==> config.mk <==
export PLATFORM = ihp-sg13g2
export DESIGN_NAME = comparador_prioridade_display
export DESIGN_NICKNAME = d
export VERILOG_FILES = /design/src/rtl/comparador_prioridade_display_pkg.sv /design/src/rtl/comparador_prioridade_display_seven_seg_decoder.sv /design/src/rtl/comparador_prioridade_display.sv
export SDC_FILE = /design/constraint.sdc
export NUM_CORES = 1
export LEC_CHECK = 0
export ABC_AREA = 1
export BUFFER_PORTS_ARGS = -buffer_cell sg13g2_buf_2
export CORE_AREA = 20 20 83 86
export CTS_CLUSTER_SIZE = 7
export DETAILED_ROUTE_END_ITERATION = 8
export DIE_AREA = 0 0 103 106
export PLACE_DENSITY_LB_ADDON = 0.08
export SETUP_SLACK_MARGIN = 0.4
export SKIP_LAST_GASP = 1
export SLEW_MARGIN = 20
export SYNTH_ARGS = -nofsm -noshare
export SYNTH_HDL_FRONTEND = slang
export SYNTH_SLANG_ARGS = --single-unit
==> constraint.sdc <==
create_clock -name clk -period 0.95 [get_ports clk]
set_clock_uncertainty 0.05 [all_clocks]
set_input_delay 0.095 -clock clk [delete_from_list [all_inputs] [get_ports clk]]
set_output_delay 0.095 -clock clk [all_outputs]
set_load 0.05 [all_outputs]
==> src/rtl/comparador_prioridade_display_pkg.sv <==
// Shared definitions for the two-user arbitration front-end: code widths,
// user-code constants, priority encodings and the 7-segment digit table.
package comparador_prioridade_display_pkg;

  localparam int W_USER = 3;
  localparam int W_FUNC = 3;
  localparam int W_SEG  = 7;

  // User codes; rank is the unsigned value of the code.
  localparam logic [W_USER-1:0] USER_NONE      = 3'b000;
  localparam logic [W_USER-1:0] USER_STD       = 3'b001;
  localparam logic [W_USER-1:0] USER_ADMIN     = 3'b101;
  localparam logic [W_USER-1:0] USER_AUTOPILOT = 3'b111;

  // Raw comparison result; bit 0 selects user 0, bit 1 selects user 1.
  typedef enum logic [1:0] {
    PRIO_NONE  = 2'b00,
    PRIO_USER0 = 2'b01,
    PRIO_USER1 = 2'b10,
    PRIO_BOTH  = 2'b11
  } prio_t;

  // Segments {G,F,E,D,C,B,A}, active-low.
  localparam logic [W_SEG-1:0] SEG_BLANK = 7'b1111111;

  localparam logic [W_SEG-1:0] SEG_TABLE [8] = '{
    7'b1000000,  // 0
    7'b1111001,  // 1
    7'b0100100,  // 2
    7'b0110000,  // 3
    7'b0011001,  // 4
    7'b0010010,  // 5
    7'b0000010,  // 6
    7'b1111000   // 7
  };

  // Segment pattern for a 3-bit digit.
  function automatic logic [W_SEG-1:0] seg_of(input logic [W_USER-1:0] digit);
    return SEG_TABLE[digit];
  endfunction

endpackage

==> src/rtl/comparador_prioridade_display_seven_seg_decoder.sv <==
// Combinational 3-bit to 7-segment decoder with blanking enable.
// Outputs are active-low, segment order {G,F,E,D,C,B,A}.
module seven_seg_decoder
  import comparador_prioridade_display_pkg::*;
(
  input  logic [W_USER-1:0] i_digit,
  input  logic              i_en,
  output logic [W_SEG-1:0]  o_seg
);

  // Look up the digit pattern, or blank the display when disabled.
  always_comb begin
    // NOTE: assigning a default first means every path drives o_seg, so no latch is inferred.
    o_seg = SEG_BLANK;
    if (i_en) begin
      o_seg = seg_of(i_digit);
    end
  end

endmodule

==> src/rtl/comparador_prioridade_display.sv <==
// Registered arbitration front-end for the two-user control panel.
// Ranks the two user codes, checks whether both users requested the same
// function, and shows the lower-priority user's code on a 7-segment digit.
// Every output is registered: one clock from input change to output.
module comparador_prioridade_display
  import comparador_prioridade_display_pkg::*;
(
  input  logic              clk,
  input  logic              reset,
  input  logic [W_USER-1:0] user0,
  input  logic [W_USER-1:0] user1,
  input  logic [W_FUNC-1:0] func0,
  input  logic [W_FUNC-1:0] func1,
  input  logic              disp_en,
  output logic [1:0]        prio_comp,
  output logic [1:0]        prio_sel,
  output logic              func_equal,
  output logic              autopilot,
  output logic [W_USER-1:0] loser_user,
  output logic [W_SEG-1:0]  seg,
  output logic              dp
);

  prio_t             w_prio;
  logic [W_USER-1:0] w_loser;
  logic              w_func_equal;
  logic [1:0]        w_prio_sel;
  logic              w_autopilot;
  logic [W_SEG-1:0]  w_seg;

  logic [1:0]        r_prio_comp;
  logic [1:0]        r_prio_sel;
  logic              r_func_equal;
  logic              r_autopilot;
  logic [W_USER-1:0] r_loser_user;
  logic [W_SEG-1:0]  r_seg;
  logic              r_dp;

  // Rank the two user codes; equal non-autopilot, non-none codes tie to user 0.
  always_comb begin
    w_prio  = PRIO_NONE;
    w_loser = user1;
    if (user0 > user1) begin
      w_prio  = PRIO_USER0;
      w_loser = user1;
    end else if (user1 > user0) begin
      w_prio  = PRIO_USER1;
      w_loser = user0;
    end else if (user0 == USER_AUTOPILOT) begin
      w_prio  = PRIO_BOTH;
    end else if (user0 == USER_NONE) begin
      w_prio  = PRIO_NONE;
    end else begin
      w_prio  = PRIO_USER0;
    end
  end

  // Differing function requests force both users to execute.
  always_comb begin
    w_func_equal = (func0 == func1);
    w_prio_sel   = w_prio | {2{~w_func_equal}};
    w_autopilot  = (w_prio == PRIO_BOTH);
  end

  // Digit for the lower-priority user, decoded from this cycle's inputs.
  seven_seg_decoder u_seven_seg_decoder (
    .i_digit (w_loser),
    .i_en    (disp_en),
    .o_seg   (w_seg)
  );

  // Single output register stage; synchronous reset dominates the inputs.
  always_ff @(posedge clk) begin
    // NOTE: non-blocking assignments keep every register sampling pre-edge values.
    if (reset) begin
      r_prio_comp  <= PRIO_NONE;
      r_prio_sel   <= 2'b00;
      r_func_equal <= 1'b0;
      r_autopilot  <= 1'b0;
      r_loser_user <= USER_NONE;
      r_seg        <= SEG_BLANK;
      r_dp         <= 1'b1;
    end else begin
      r_prio_comp  <= w_prio;
      r_prio_sel   <= w_prio_sel;
      r_func_equal <= w_func_equal;
      r_autopilot  <= w_autopilot;
      r_loser_user <= w_loser;
      r_seg        <= w_seg;
      r_dp         <= 1'b1;
    end
  end

  assign prio_comp  = r_prio_comp;
  assign prio_sel   = r_prio_sel;
  assign func_equal = r_func_equal;
  assign autopilot  = r_autopilot;
  assign loser_user = r_loser_user;
  assign seg        = r_seg;
  assign dp         = r_dp;

endmodule

== Yosys cells after proc, flatten, opt, wreduce, memory -nomap -nowiden ==
Memory sizes are Yosys's and may differ from the RTL's. A register that Yosys moved wholly into a read port is not among the register bits.
Index checks and enable logic that the tools add are counted.

* $add $sub $neg: 0
* $mul: 0
* Divide/modulo/power cells: 0
* Magnitude comparators: 2
* Equality and inequality tests: 3
* Shifts and indexed selects: 0
* Multiplexer cells: 6
* Bitwise operators: 4
* Reductions and logical operators: 2

{| class="wikitable"
|+ Operators with widths
! cell !! number
|-
| greater-than comparator 3 bit || 2
|-
| 2-to-1 mux 2 bit || 3
|-
| 2-to-1 mux 3 bit || 2
|-
| inverter 3 -> 4 bit || 1
|-
| == test 3 bit || 1
|-
| == test 3 bit (second input constant) || 1
|-
| logical NOT 3 bit || 1
|-
| == test 2 bit (second input constant) || 1
|-
| inverter 1 bit || 2
|-
| bitwise OR 2 bit || 1
|-
| OR reduction 2 bit || 1
|-
| 2-to-1 mux 1 bit || 1
|}

* Register bits after elaboration: 9
* Latch bits: 0
* Bits in writable memories: 0
* Memory bits (read-only): 56
* Output and inout port bits: 17
* Logic and storage cells: 23
* Memories kept: 1

{| class="wikitable"
|+ Memory list
! memory !! words !! bits a word !! read ports !! clocked after memory_dff !! write ports !! line !! source
|-
| (name not given) || 8 || 7 || 1 || 1 || 0 || comparador_prioridade_display_pkg.sv:39 || <nowiki>return SEG_TABLE[digit];</nowiki>
|}

== Depth between registers and ports, before layout ==
Gate-level depths: netlist of the first run.

* Depth in word-level cells: 6
* Gate-level depth with buffers: 10
* Depth with buffers taken out: 10

== Cells and area by module ==
Synthesis of the first run repeated with hierarchy kept, for this count alone.

* Cells, all modules: 96
* Area, all modules: 1496.9 µm²

{| class="wikitable"
|+ By module, submodules not included
! module !! instances !! cells an instance !! area each (µm²) !! sequential area each (µm²)
|-
| comparador_prioridade_display || 1 || 74 || 1291.9 || 783.8
|-
| seven_seg_decoder || 1 || 22 || 205.0 || 0.0
|}

== Least setup slack after synthesis of the first run ==
OpenSTA, ideal clock, no wires.

* Path type: input to register
* From: in user0[2]
* To: reg r_seg[5], in the netlist seg[5]
* Library setup time: 0.120 ns
* Data arrival time: 0.759 ns
* Required time: 0.780 ns
* Setup slack: 0.021 ns
* Stages: 9
* Cell sequence: xor2_1 > nor2b_2 > nand3_1 > nand2_2 > nand2_1 > nand2_2 > nand2_2 > nand3_1 > nand2_1

* Word-level cells in the longest chain between the ends: 4
* Elaborated cells between the ends (all ways): 5

{| class="wikitable"
|+ RTL lines
! element !! line !! source
|-
| start, declared || comparador_prioridade_display.sv:10 || <nowiki>input logic [W_USER-1:0] user0,</nowiki>
|-
| greater-than comparator 3 bit || comparador_prioridade_display.sv:46 || <nowiki>end else if (user1 > user0) begin</nowiki>
|-
| 2-to-1 mux 3 bit || comparador_prioridade_display.sv:46 ||
|-
| 2-to-1 mux 3 bit * || comparador_prioridade_display.sv:43 || <nowiki>if (user0 > user1) begin</nowiki>
|-
| inverter 3 -> 4 bit (not written as such) * || comparador_prioridade_display_pkg.sv:39 ||
|-
| end, declared || comparador_prioridade_display.sv:36 || <nowiki>logic [W_SEG-1:0] r_seg;</nowiki>
|}

Mark *: on every way between the ends. The rest lies on a longest branch, timed or not.
A chain may end at the register's enable or synchronous reset.

== Worst setup path in the final report of the first run ==
* From: in user0[2]
* To: reg r_seg[1], in the netlist seg[1]

Same word-level chain as after synthesis.

==> reports/metrics.csv, run 1 <==
stage,metric,value,unit
critical_path,cp.required,0.96,ns
power,power.density_cell_area,664.9,nW/µm²
placed_design,numPortBuffers,30,
hold_path,whs_endpoint,autopilot,
sta,timing_hold_violations_final,0,
floorplanning,initial_core_util,37.60,%
sta,setup_repair_after_global_routing_missed_its_margin,yes,
global_route,antenna_found_initial,0,
logic_synthesis,yosys_register_bits,16,
clocking,clk_pin_slew_worst_paths,0.05,ns
hold_path,min_delay_src,reset,
placed_design,placedCellCount,150,
critical_path,crit_path_max_fanout,6,
critical_path,start_kind,primary input,
critical_path,timing.setup.critical_path_class,in2reg,
floorplanning,die-area,10920,µm²
final_layout,drive_above_1_share,39.52,%
power,clock_power_share,14.6,%
power,power_frac_comb,26.6,%
logic_synthesis,synth_compound_area_share,3.836,%
floorplanning,floorplan.die.width,103,µm
logic_synthesis,netlist_instances,89,
clocking,cts_buffer_depth,2,
final_layout,synthToLayoutAreaGrowth,74.17,%
final_layout,fin_nets,184,
job,cap_viol_max_count,0,
power,post_layout_power,1643,µW
final_layout,instances_no_fill,167,
sta,finalCritPeriodShare,93.52,%
sta,fin_hold_ws,0.07845,ns
power,cellInternalPower,1266,µW
power,static_leak,0.1003,µW
placed_design,post-dp-hpwl,2.360,mm
global_route,grtUsageTotal,4.239,%
logic_synthesis,synth_area_per_cell,15.94,µm²
floorplanning,pin_count,32,
global_route,grt_start_max_net_pins,9,
floorplanning,standard_cell_rows,16,
logic_synthesis,syn_warnings,1,
global_route,grt_pass1_vias,804,
routing,total_routed_length,3.146,mm
logic_synthesis,synthXorXnorAreaFrac,6.138,%
sta,tightest_slew,0.2107,ns
routing,via_count,772,
sta,fin_crit,0.8884,ns
routing,postRouteAntennaNets,0,
floorplanning,floorplan.tapcells,0,
final_layout,insertedDiodeCount,0,
power,pwr-share-seq,58.7,%
floorplanning,core_area,3774,µm²
critical_path,cp_data_arrival_time,0.90,ns
hold_path,hold_class,in2reg,
power,switching_share,22.95,%
logic_synthesis,synth_sequential_area_ratio,55.24,%
routing,routedWlPerCell,18.84,µm
routing,number_of_optimization_iterations_in_the_first_detailed_route_pass,4,
global_route,sum_of_overflow_across_all_layers_after_global_routing,0,
hold_path,min_delay_path_depth,3,
global_route,grt_pass1_wl,4.838,mm
sta,worst_slew_margin_rel,91.60,%
critical_path,crit_chain,"buf_16, xor2_1, nor2b_2, nand3_1, buf_2, buf_1, nand3_1, nand3_1, nand2_1, nand2_1, nand2_1",
clocking,cts.htree.levels,2,
power,irDropWorstVdd,5689,µV
outcome,run_status,"complete, no violations",
power,power_switching,377.1,µW
clocking,cts.root.buffer_cell,sg13g2_buf_2,
critical_path,critical_path.max_stage_delay,0.13,ns
critical_path,crit_slowest_cell,sg13g2_nand3_1,
sta,setup_viol_count_final,0,
clocking,clock_sink_count,16,
logic_synthesis,syn_area,1419,µm²
placed_design,final_wtd_congestion,0.4970,
routing,post-route-drc-count,0,
logic_synthesis,dominant_combinational_cell_family_by_area_after_synthesis,simple AND/OR/NAND/NOR gates,
logic_synthesis,post_synth_mux_area_share,0,%
logic_synthesis,synthSimpleGateAreaFrac,29.67,%
logic_synthesis,synth.distinct_cells,17,
critical_path,critical_path.endpoint_type,flip-flop,
sta,drv_fanout,0,
clocking,tritoncts.num_buffers,5,
sta,count_of_pins_over_their_slew_limit,0,
clocking,tritoncts,built,
routing,routed_via_density,4.623,
routing,initialDrtViolationCount,36,
sta,final.setup.tns,0,ns
floorplanning,die_height,106,µm
sta,achievable-frequency,1126,MHz
## critical path, delay by kind of cell
| family | cells | cell delay [ns] |
|---|---|---|
| xor+xnor | 1 | 0.11 |
| simple gates | 7 | 0.44 |
| buf+inv | 3 | 0.25 |
## cells by family (layout without fill, tap and decap cells)
logic type             after synthesis  in the layout
buffers and inverters               11             73
XOR/XNOR                             6              6
flip-flops                          16             16
AND/OR/NAND/NOR                     49             49
AO/OA/AOI/OAI                        6              6
other                                1             17
## stage by stage
step	setup slack [ns]	util (%)	instance area, µm²
2_1_floorplan	0.03328	-	1535
3_3_place_gp	-0.07250	50.87	1920
3_5_place_dp	-0.1350	50.87	1920
4_1_cts	0.08009	63.89	2411
5_1_grt	-0.01585	65.48	2471
6_report	0.06157	65.48	2471
## routing by layer
layer   vias up  global-route usage [%]  wire, µm
Metal1      435                       -         -
Metal2      323                   12.32      1977
Metal3       14                   5.662      1125
Metal4        0                       0        43
Metal5        -                       0         0
## synthesized netlist by cell type
master	number	area share [%]
sg13g2_inv_1	8	3.1
sg13g2_o21ai_1	4	2.6
sg13g2_and3_1	1	0.90
sg13g2_tiehi	1	0.51
sg13g2_xnor2_1	5	5.1
sg13g2_nor2b_1	1	0.64
sg13g2_inv_2	1	0.51
sg13g2_nand2_2	7	5.4
sg13g2_a21oi_1	2	1.3
sg13g2_nor2b_2	1	0.90
sg13g2_xor2_1	1	1.0
sg13g2_nor3_1	1	0.64
sg13g2_nand3_1	14	9.0
sg13g2_nand2_1	17	8.7
sg13g2_dfrbpq_1	16	55
sg13g2_nor2_1	7	3.6
sg13g2_buf_1	2	1.0
## power groups by stage
stage	sequential (µW)	combinational, µW	clock [µW]
2_1_floorplan	1040	114	0
3_3_place_gp	954	305	0
3_5_place_dp	955	310	0
4_1_cts	958	422	252
5_1_grt	966	470	276
6_report	965	438	241
## layout by cell type (no fill, tap or decap)
cell / netlist / final
sg13g2_a21oi_1: 2 / 2
sg13g2_dfrbpq_1: 16 / 8
sg13g2_inv_2: 1 / 2
sg13g2_buf_2: 0 / 20
sg13g2_and3_1: 1 / 1
sg13g2_tiehi: 1 / 17
sg13g2_nor2b_1: 1 / 1
sg13g2_buf_8: 0 / 18
sg13g2_nor3_1: 1 / 1
sg13g2_nand2_1: 17 / 12
sg13g2_buf_1: 2 / 23
sg13g2_nor2_1: 7 / 5
sg13g2_xnor2_1: 5 / 5
sg13g2_o21ai_1: 4 / 4
sg13g2_nor2b_2: 1 / 1
sg13g2_nor2_2: 0 / 2
sg13g2_nand2_2: 7 / 12
sg13g2_dfrbpq_2: 0 / 8
sg13g2_buf_16: 0 / 3
sg13g2_inv_1: 8 / 7
sg13g2_nand3_1: 14 / 14
sg13g2_xor2_1: 1 / 1
## registers in the layout (all words and copies together), names as in the netlist
signal,count
autopilot,1
seg,7
prio_sel,2
prio_comp,2
loser_user,3
func_equal,1
## timing repair
| action | CTS | global route |
|---|---|---|
| setup buffers | 7 | 5 |
| hold buffers | 0 | 0 |
| pin swaps | 9 | 10 |
| resized for setup | 50 | 9 |
| endpoints found under the setup margin | 30 | 30 |
## how the worst max path moves through the flow
stage                   from     end  slack, ns  depth (start not counted)
finish              user0[2]  seg[1]       0.06                         11
global route        user1[2]  seg[1]      -0.02                         11
CTS                 user1[2]  seg[5]       0.08                         11
detailed placement  user1[2]  seg[3]      -0.14                         11
global placement    user1[2]  seg[3]      -0.07                         11
floorplan           user0[2]  seg[5]       0.03                          9
## final cells by class
cell class | count | area (µm²)
Fill cell | 212 | 1303
Timing Repair Buffer | 59 | 863.7
Sequential cell | 16 | 798.3
Multi-Input combinational cell | 61 | 587.9
Tie cell | 17 | 123.4
Inverter | 9 | 52.62
Clock buffer | 5 | 45.36
Note: power is estimated with default switching activity, not from simulation.
==> run 2, diff against run 1 <==
--- a/config.mk
+++ b/config.mk
@@ -6,11 +6,13 @@
 export NUM_CORES = 1
 export LEC_CHECK = 0
 export ABC_AREA = 1
+export ABC_CLOCK_PERIOD_IN_PS = 950
 export BUFFER_PORTS_ARGS = -buffer_cell sg13g2_buf_2
-export CORE_AREA = 20 20 83 86
+export CAP_MARGIN = 20
+export CORE_MARGIN = 20
+export CORE_UTILIZATION = 30
 export CTS_CLUSTER_SIZE = 7
 export DETAILED_ROUTE_END_ITERATION = 8
-export DIE_AREA = 0 0 103 106
 export PLACE_DENSITY_LB_ADDON = 0.08
 export SETUP_SLACK_MARGIN = 0.4
 export SKIP_LAST_GASP = 1
==> reports/metrics.csv, run 2 (same netlist as run 1, synthesis figures left out) <==
stage,metric,value,unit,change
routing,via_count,754,,-2.3%
routing,number_of_optimization_iterations_in_the_first_detailed_route_pass,2,,-2
final_layout,drive_above_1_share,34.88,%,-4.6 points
global_route,grt_pass1_vias,855,,+6.3%
floorplanning,floorplan.die.width,108.8,µm,+5.6%
hold_path,hold_class,in2reg,,
sta,setup_repair_after_global_routing_missed_its_margin,yes,,
critical_path,cp_data_arrival_time,0.87,ns,-0.03 ns
placed_design,placedInstanceArea,1954,µm²,+1.8%
floorplanning,initial_core_util,32.39,%,-5.2 points
sta,worst_slew_margin_rel,92.26,%,+0.67 points
critical_path,cp.required,0.95,ns,about the same
clocking,clk_pin_slew_worst_paths,0.05,ns,about the same
floorplanning,pin_count,32,,unchanged
sta,tightest_slew,0.1940,ns,-0.01668 ns
placed_design,numPortBuffers,30,,unchanged
floorplanning,die_height,108.8,µm,+2.6%
sta,setup_viol_count_final,0,,unchanged
clocking,tritoncts,built,,
critical_path,start_kind,primary input,,
clocking,cts_hold_buffers,0,,unchanged
placed_design,final_wtd_congestion,0.5151,,+3.6%
routing,routedWlPerCell,16.81,µm,-11%
routing,post-route-drc-count,0,,unchanged
sta,achievable-frequency,1152,MHz,+2.4%
power,irDropWorstVdd,2253,µV,-60%
final_layout,fin_nets,189,,+2.7%
job,cap_viol_max_count,0,,unchanged
critical_path,critical_path.endpoint_type,flip-flop,,
floorplanning,core_area,4380,µm²,+16%
final_layout,final_cell_mix,"sg13g2_buf_1, sg13g2_buf_8, sg13g2_buf_2, sg13g2_tiehi, sg13g2_nand3_1",,
clocking,cts_buffer_depth,2,,unchanged
global_route,grtUsageTotal,3.893,%,-0.35 points
power,post_layout_power,1631,µW,-0.75%
floorplanning,die-area,11830,µm²,+8.4%
final_layout,final_cell_area,2488,µm²,+0.66%
hold_path,whs_endpoint,autopilot,,
routing,initialDrtViolationCount,26,,-28%
routing,postRouteAntennaNets,0,,unchanged
outcome,run_status,"complete, no violations",,
routing,routed_via_density,4.384,,-5.2%
power,power.density_cell_area,655.6,nW/µm²,-1.4%
global_route,grt_pass1_wl,4.917,mm,+1.6%
power,static_leak,0.1365,µW,+36%
clocking,cts.root.buffer_cell,sg13g2_buf_2,,
sta,postLayoutSetupSlackWorst,0.08208,ns,+0.02050 ns
final_layout,largest_register_ff_count,7,,unchanged
placed_design,post-dp-hpwl,2.368,mm,+0.35%
hold_path,min_delay_path_depth,3,,unchanged
final_layout,synthToLayoutAreaGrowth,75.32,%,
critical_path,crit_path_max_fanout,6,,unchanged
placed_design,pre_cts_ws,-0.1341,ns,+0.0009690 ns
final_layout,utilization,56.79,%,-8.7 points
clocking,tritoncts.num_buffers,5,,unchanged
clocking,clock_sink_count,16,,unchanged
sta,fin_crit,0.8679,ns,-0.02050 ns
global_route,sum_of_overflow_across_all_layers_after_global_routing,0,,unchanged
sta,count_of_pins_over_their_slew_limit,0,,unchanged
hold_path,min_delay_src,reset,,
global_route,grt_start_max_net_pins,9,,unchanged
routing,total_routed_length,2.892,mm,-8.1%
sta,timing_hold_violations_final,0,,unchanged
global_route,antenna_found_initial,0,,unchanged
sta,drv_fanout,0,,unchanged
sta,finalCritPeriodShare,91.36,%,-2.2 points
critical_path,timing.setup.critical_path_class,in2reg,,
final_layout,mostFrequentLayoutCell,sg13g2_buf_1,,
floorplanning,standard_cell_rows,17,,+1
final_layout,insertedDiodeCount,0,,unchanged
sta,final.setup.tns,0,ns,unchanged
floorplanning,floorplan.tapcells,0,,unchanged
clocking,cts.htree.levels,2,,unchanged
-- run 2: routing by layer --
| metal | wire (µm) | track usage [%] | vias up |
|---|---|---|---|
| Metal1 | - | - | 444 |
| Metal2 | 1700 | 10.58 | 310 |
| Metal3 | 1192 | 5.645 | 0 |
| Metal4 | 0 | 0 | 0 |
| Metal5 | 0 | 0 | - |
-- run 2: stage by stage --
step,hold WS [ns],cells
after floorplan,0.1636,105
after global placement,0.2648,155
after detailed placement,0.2692,155
after CTS,0.06850,170
after global routing,0.05547,172
final,0.07704,172
-- run 2: worst max path at each step --
stage | from | slack (ns) | to
3_5_place_dp | user1[2] | -0.13 | seg[3]
4_1_cts | user1[2] | 0.09 | seg[3]
5_1_grt | user1[1] | -0.01 | seg[5]
2_1_floorplan | user0[2] | 0.03 | seg[5]
6_report | user1[2] | 0.08 | prio_sel[0]
3_3_place_gp | user1[2] | -0.12 | seg[3]
-- run 2: layout make-up --
class | instances | area, µm²
Sequential cell | 16 | 789.3
Multi-Input combinational cell | 61 | 591.5
Inverter | 9 | 63.50
Fill cell | 255 | 1892
Tie cell | 17 | 123.4
Timing Repair Buffer | 64 | 874.5
Clock buffer | 5 | 45.36
-- run 2: repair_timing --
item                                    in CTS  in global routing
setup buffers                               10                  2
endpoints found under the setup margin      30                 31
resized for setup                           46                 10
pin swaps                                    8                  9
hold endpoints to repair                     0                  0
-- run 2: critical path, stage by stage --
cell and delay, ns:
sg13g2_buf_16 0.06, sg13g2_xor2_1 0.10, sg13g2_nor2b_2 0.05, sg13g2_nand3_1 0.07, sg13g2_buf_2 0.12, sg13g2_nand2_2 0.08
sg13g2_buf_1 0.08, sg13g2_buf_1 0.07, sg13g2_nand2_2 0.06, sg13g2_o21ai_1 0.09
-- run 2: power by group --
group / switching (µW) / internal (µW)
clock network: 135 / 104
registers: 17.5 / 941
logic: 219 / 214
==> run 3, diff against run 2 <==
--- a/config.mk
+++ b/config.mk
@@ -5,8 +5,7 @@
 export SDC_FILE = /design/constraint.sdc
 export NUM_CORES = 1
 export LEC_CHECK = 0
-export ABC_AREA = 1
-export ABC_CLOCK_PERIOD_IN_PS = 950
+export ABC_CLOCK_PERIOD_IN_PS = 900
 export BUFFER_PORTS_ARGS = -buffer_cell sg13g2_buf_2
 export CAP_MARGIN = 20
 export CORE_MARGIN = 20
==> constraint.sdc (replaced) <==
create_clock -name clk -period 0.9 [get_ports clk]
set_clock_uncertainty 0.05 [all_clocks]
set_input_delay 0.09 -clock clk [delete_from_list [all_inputs] [get_ports clk]]
set_output_delay 0.09 -clock clk [all_outputs]
set_load 0.05 [all_outputs]
==> reports/metrics.csv, run 3 <==
stage,metric,value,unit,change
global_route,sum_of_overflow_across_all_layers_after_global_routing,0,,unchanged
clocking,cts_buffer_depth,2,,unchanged
routing,wl_metal3,1.461,mm,+23%
routing,total_routed_length,3.392,mm,+17%
routing,postRouteAntennaNets,0,,unchanged
sta,worst_slew_margin_rel,92.65,%,+0.38 points
logic_synthesis,synthMostInstantiatedCell,sg13g2_dfrbpq_1,,
clocking,tritoncts,built,,
clocking,clk_pin_slew_worst_paths,0.04,ns,about the same
routing,number_of_optimization_iterations_in_the_first_detailed_route_pass,3,,+1
global_route,grt_pass1_vias,892,,+4.3%
sta,setup_repair_after_global_routing_missed_its_margin,yes,,
floorplanning,standard_cell_rows,17,,unchanged
logic_synthesis,synthSimpleGateAreaFrac,23.27,%,-6.4 points
final_layout,num-fill-cells,223,,-13%
floorplanning,initial_core_util,33.24,%,+0.84 points
power,static_leak,0.1364,µW,-0.12%
floorplanning,die-area,12240,µm²,+3.5%
sta,fin_crit,0.7386,ns,
logic_synthesis,synth_sequential_area_ratio,52.36,%,-2.9 points
placed_design,post-dp-hpwl,2.579,mm,+8.9%
logic_synthesis,netlist.top_cell.by_area,sg13g2_dfrbpq_1,,
routing,via_count,802,,+6.4%
global_route,grt_pass1_wl,5.479,mm,+11%
logic_synthesis,syn_warnings,1,,unchanged
critical_path,cp.required,0.91,ns,-0.04 ns
final_layout,largest_register_ff_count,7,,unchanged
sta,drv_fanout,0,,unchanged
floorplanning,die_height,110.6,µm,+1.7%
power,power.density_cell_area,630.8,nW/µm²,-3.8%
routing,post-route-drc-count,0,,unchanged
logic_synthesis,netlist.area_leader.share,52.36,%,-2.9 points
logic_synthesis,ys_top_cells_by_count,"sg13g2_dfrbpq_1, sg13g2_a21oi_1, sg13g2_nor2_1",,
final_layout,final_cell_mix,"sg13g2_buf_8, sg13g2_buf_1, sg13g2_tiehi, sg13g2_dfrbpq_2",,
routing,routed_via_density,4.831,,+10%
routing,routedWlPerCell,20.43,µm,+22%
floorplanning,floorplan.die.width,110.6,µm,+1.7%
logic_synthesis,yosys_register_bits,16,,unchanged
global_route,antenna_found_initial,0,,unchanged
logic_synthesis,syn_area,1497,µm²,+5.5%
clocking,cts.root.buffer_cell,sg13g2_buf_4,,
global_route,grt_start_max_net_pins,8,,-1
routing,wl_metal2,1.906,mm,+12%
placed_design,numPortBuffers,30,,unchanged
critical_path,cp_data_arrival_time,0.75,ns,-0.12 ns
final_layout,instances_no_fill,166,,-3.5%
logic_synthesis,post_synth_mux_area_share,0,%,unchanged
sta,tightest_slew,0.1844,ns,-0.009641 ns
logic_synthesis,netlist_instances,92,,+3.4%
critical_path,crit_path_max_fanout,3,,-3
floorplanning,core_area,4503,µm²,+2.8%
clocking,cts_hold_buffers,0,,unchanged
clocking,clock_sink_count,16,,unchanged
final_layout,ff_latch_area,807.4,µm²,+2.3%
logic_synthesis,synth_compound_area_share,14.66,%,+11 points
floorplanning,pin_count,32,,unchanged
clocking,cts.htree.levels,2,,unchanged
logic_synthesis,yosys-top-cells-area,"sg13g2_dfrbpq_1, sg13g2_a21oi_1, sg13g2_nor2_1",,
final_layout,drive_above_1_share,50.60,%,+16 points
placed_design,placedCellCount,156,,+0.65%
outcome,run_status,"complete, no violations",,
final_layout,synthToLayoutAreaGrowth,88.73,%,
final_layout,multiInputGateArea,734.8,µm²,+24%
power,irDropWorstVdd,4864,µV,+120%
routing,initialDrtViolationCount,57,,+120%
placed_design,placedInstanceArea,2076,µm²,+6.2%
sta,count_of_pins_over_their_slew_limit,0,,unchanged
critical_path,start_kind,primary input,,
sta,finalCritPeriodShare,82.07,%,
final_layout,insertedDiodeCount,0,,unchanged
final_layout,fin_nets,183,,-3.2%
logic_synthesis,synthXorXnorAreaFrac,3.879,%,-2.3 points
placed_design,final_wtd_congestion,0.5045,,-2.1%
sta,achievable-frequency,1354,MHz,
routing,wl_metal4,25,µm,+25 µm
power,post_layout_power,1782,µW,+9.3%
final_layout,final_cell_area,2825,µm²,+14%
job,cap_viol_max_count,0,,unchanged
clocking,tritoncts.num_buffers,5,,unchanged
logic_synthesis,dominant_combinational_cell_family_by_area_after_synthesis,simple AND/OR/NAND/NOR gates,,
sta,setup_viol_count_final,0,,unchanged
floorplanning,floorplan.tapcells,0,,unchanged
critical_path,timing.setup.critical_path_class,in2reg,,
critical_path,critical_path.endpoint_type,flip-flop,,
logic_synthesis,synth.distinct_cells,25,,+8
logic_synthesis,dominantRegCellSynth,sg13g2_dfrbpq_1,,
sta,timing_hold_violations_final,0,,unchanged
hold_path,hold_class,in2reg,,
final_layout,mostFrequentLayoutCell,sg13g2_buf_8,,
global_route,grtUsageTotal,4.121,%,+0.23 points
logic_synthesis,synth_area_per_cell,16.27,µm²,+2.1%
## run 3: changes by cell type in the layout (fill, tap and decap cells not counted), moves of 8 or more
cell,delta
sg13g2_buf_2,-13
sg13g2_nand3_1,-13
sg13g2_buf_1,-10
sg13g2_dfrbpq_1,-10
sg13g2_dfrbpq_2,+10
sg13g2_buf_8,+9
sg13g2_nand2_1,-8
## run 3: logic make-up after synthesis
logic type                count (synthesis)
and+or+nand+nor                          40
xor gates and xnor gates                  4
AOI/OAI and AO/OA                        21
DFF                                      16
buffers and inverters                    10
other                                     1
## run 3: metal layers
| metal | GRT usage [%] | part of all wire, % | vias up |
|---|---|---|---|
| Metal5 | 0 | 0 | - |
| Metal3 | 6.622 | 43 | 9 |
| Metal4 | 0 | 0.74 | 0 |
| Metal2 | 10.33 | 56 | 340 |
| Metal1 | - | - | 453 |
## run 3: final timing paths
kind                     start            end  slack [ns]  depth (start not counted)
worst max-delay path  user1[2]         seg[1]        0.16                          6
worst min-delay path     reset  loser_user[0]        0.02                          2
## run 3: metrics by stage
stage | TNS (ns) | hold slack [ns] | setup WS, ns | utilization, %
2_1_floorplan | 0 | 0.1630 | 0.07455 | -
3_3_place_gp | -0.04502 | 0.2078 | -0.01681 | 46.09
3_5_place_dp | -0.08195 | 0.2131 | -0.03706 | 46.09
4_1_cts | 0 | 0.01932 | 0.1738 | 59.83
5_1_grt | 0 | 0.02248 | 0.1083 | 62.73
6_report | 0 | 0.01795 | 0.1614 | 62.73
## run 3: layout make-up
cell class              instances  area share (%)
repair buffers                 58           37.06
flip-flops and latches         16           28.58
multi-input cells              65           26.01
tie cells                      17           4.367
clock buffers                   5           2.569
inverters                       5           1.413
## run 3: repair_timing
item                                    in CTS  in global routing
endpoints found under the setup margin      32                 32
setup buffers                                4                  1
resized for setup                           60                 24
pin swaps                                   10                 16
endpoints found under the hold margin        0                  0
## run 3: report_power, final
| part | internal (µW) | switching [µW] |
|---|---|---|
| clock network | 203 | 155 |
| logic | 233 | 191 |
| registers | 986 | 14.2 |
| total | 1420 | 360 |
## run 3: worst max-delay path, stage by stage
cell	delay [ns]
sg13g2_buf_16	0.06
sg13g2_nand2b_2	0.11
sg13g2_and2_1	0.09
sg13g2_a221oi_1	0.19
sg13g2_xor2_1	0.15
sg13g2_o21ai_1	0.06
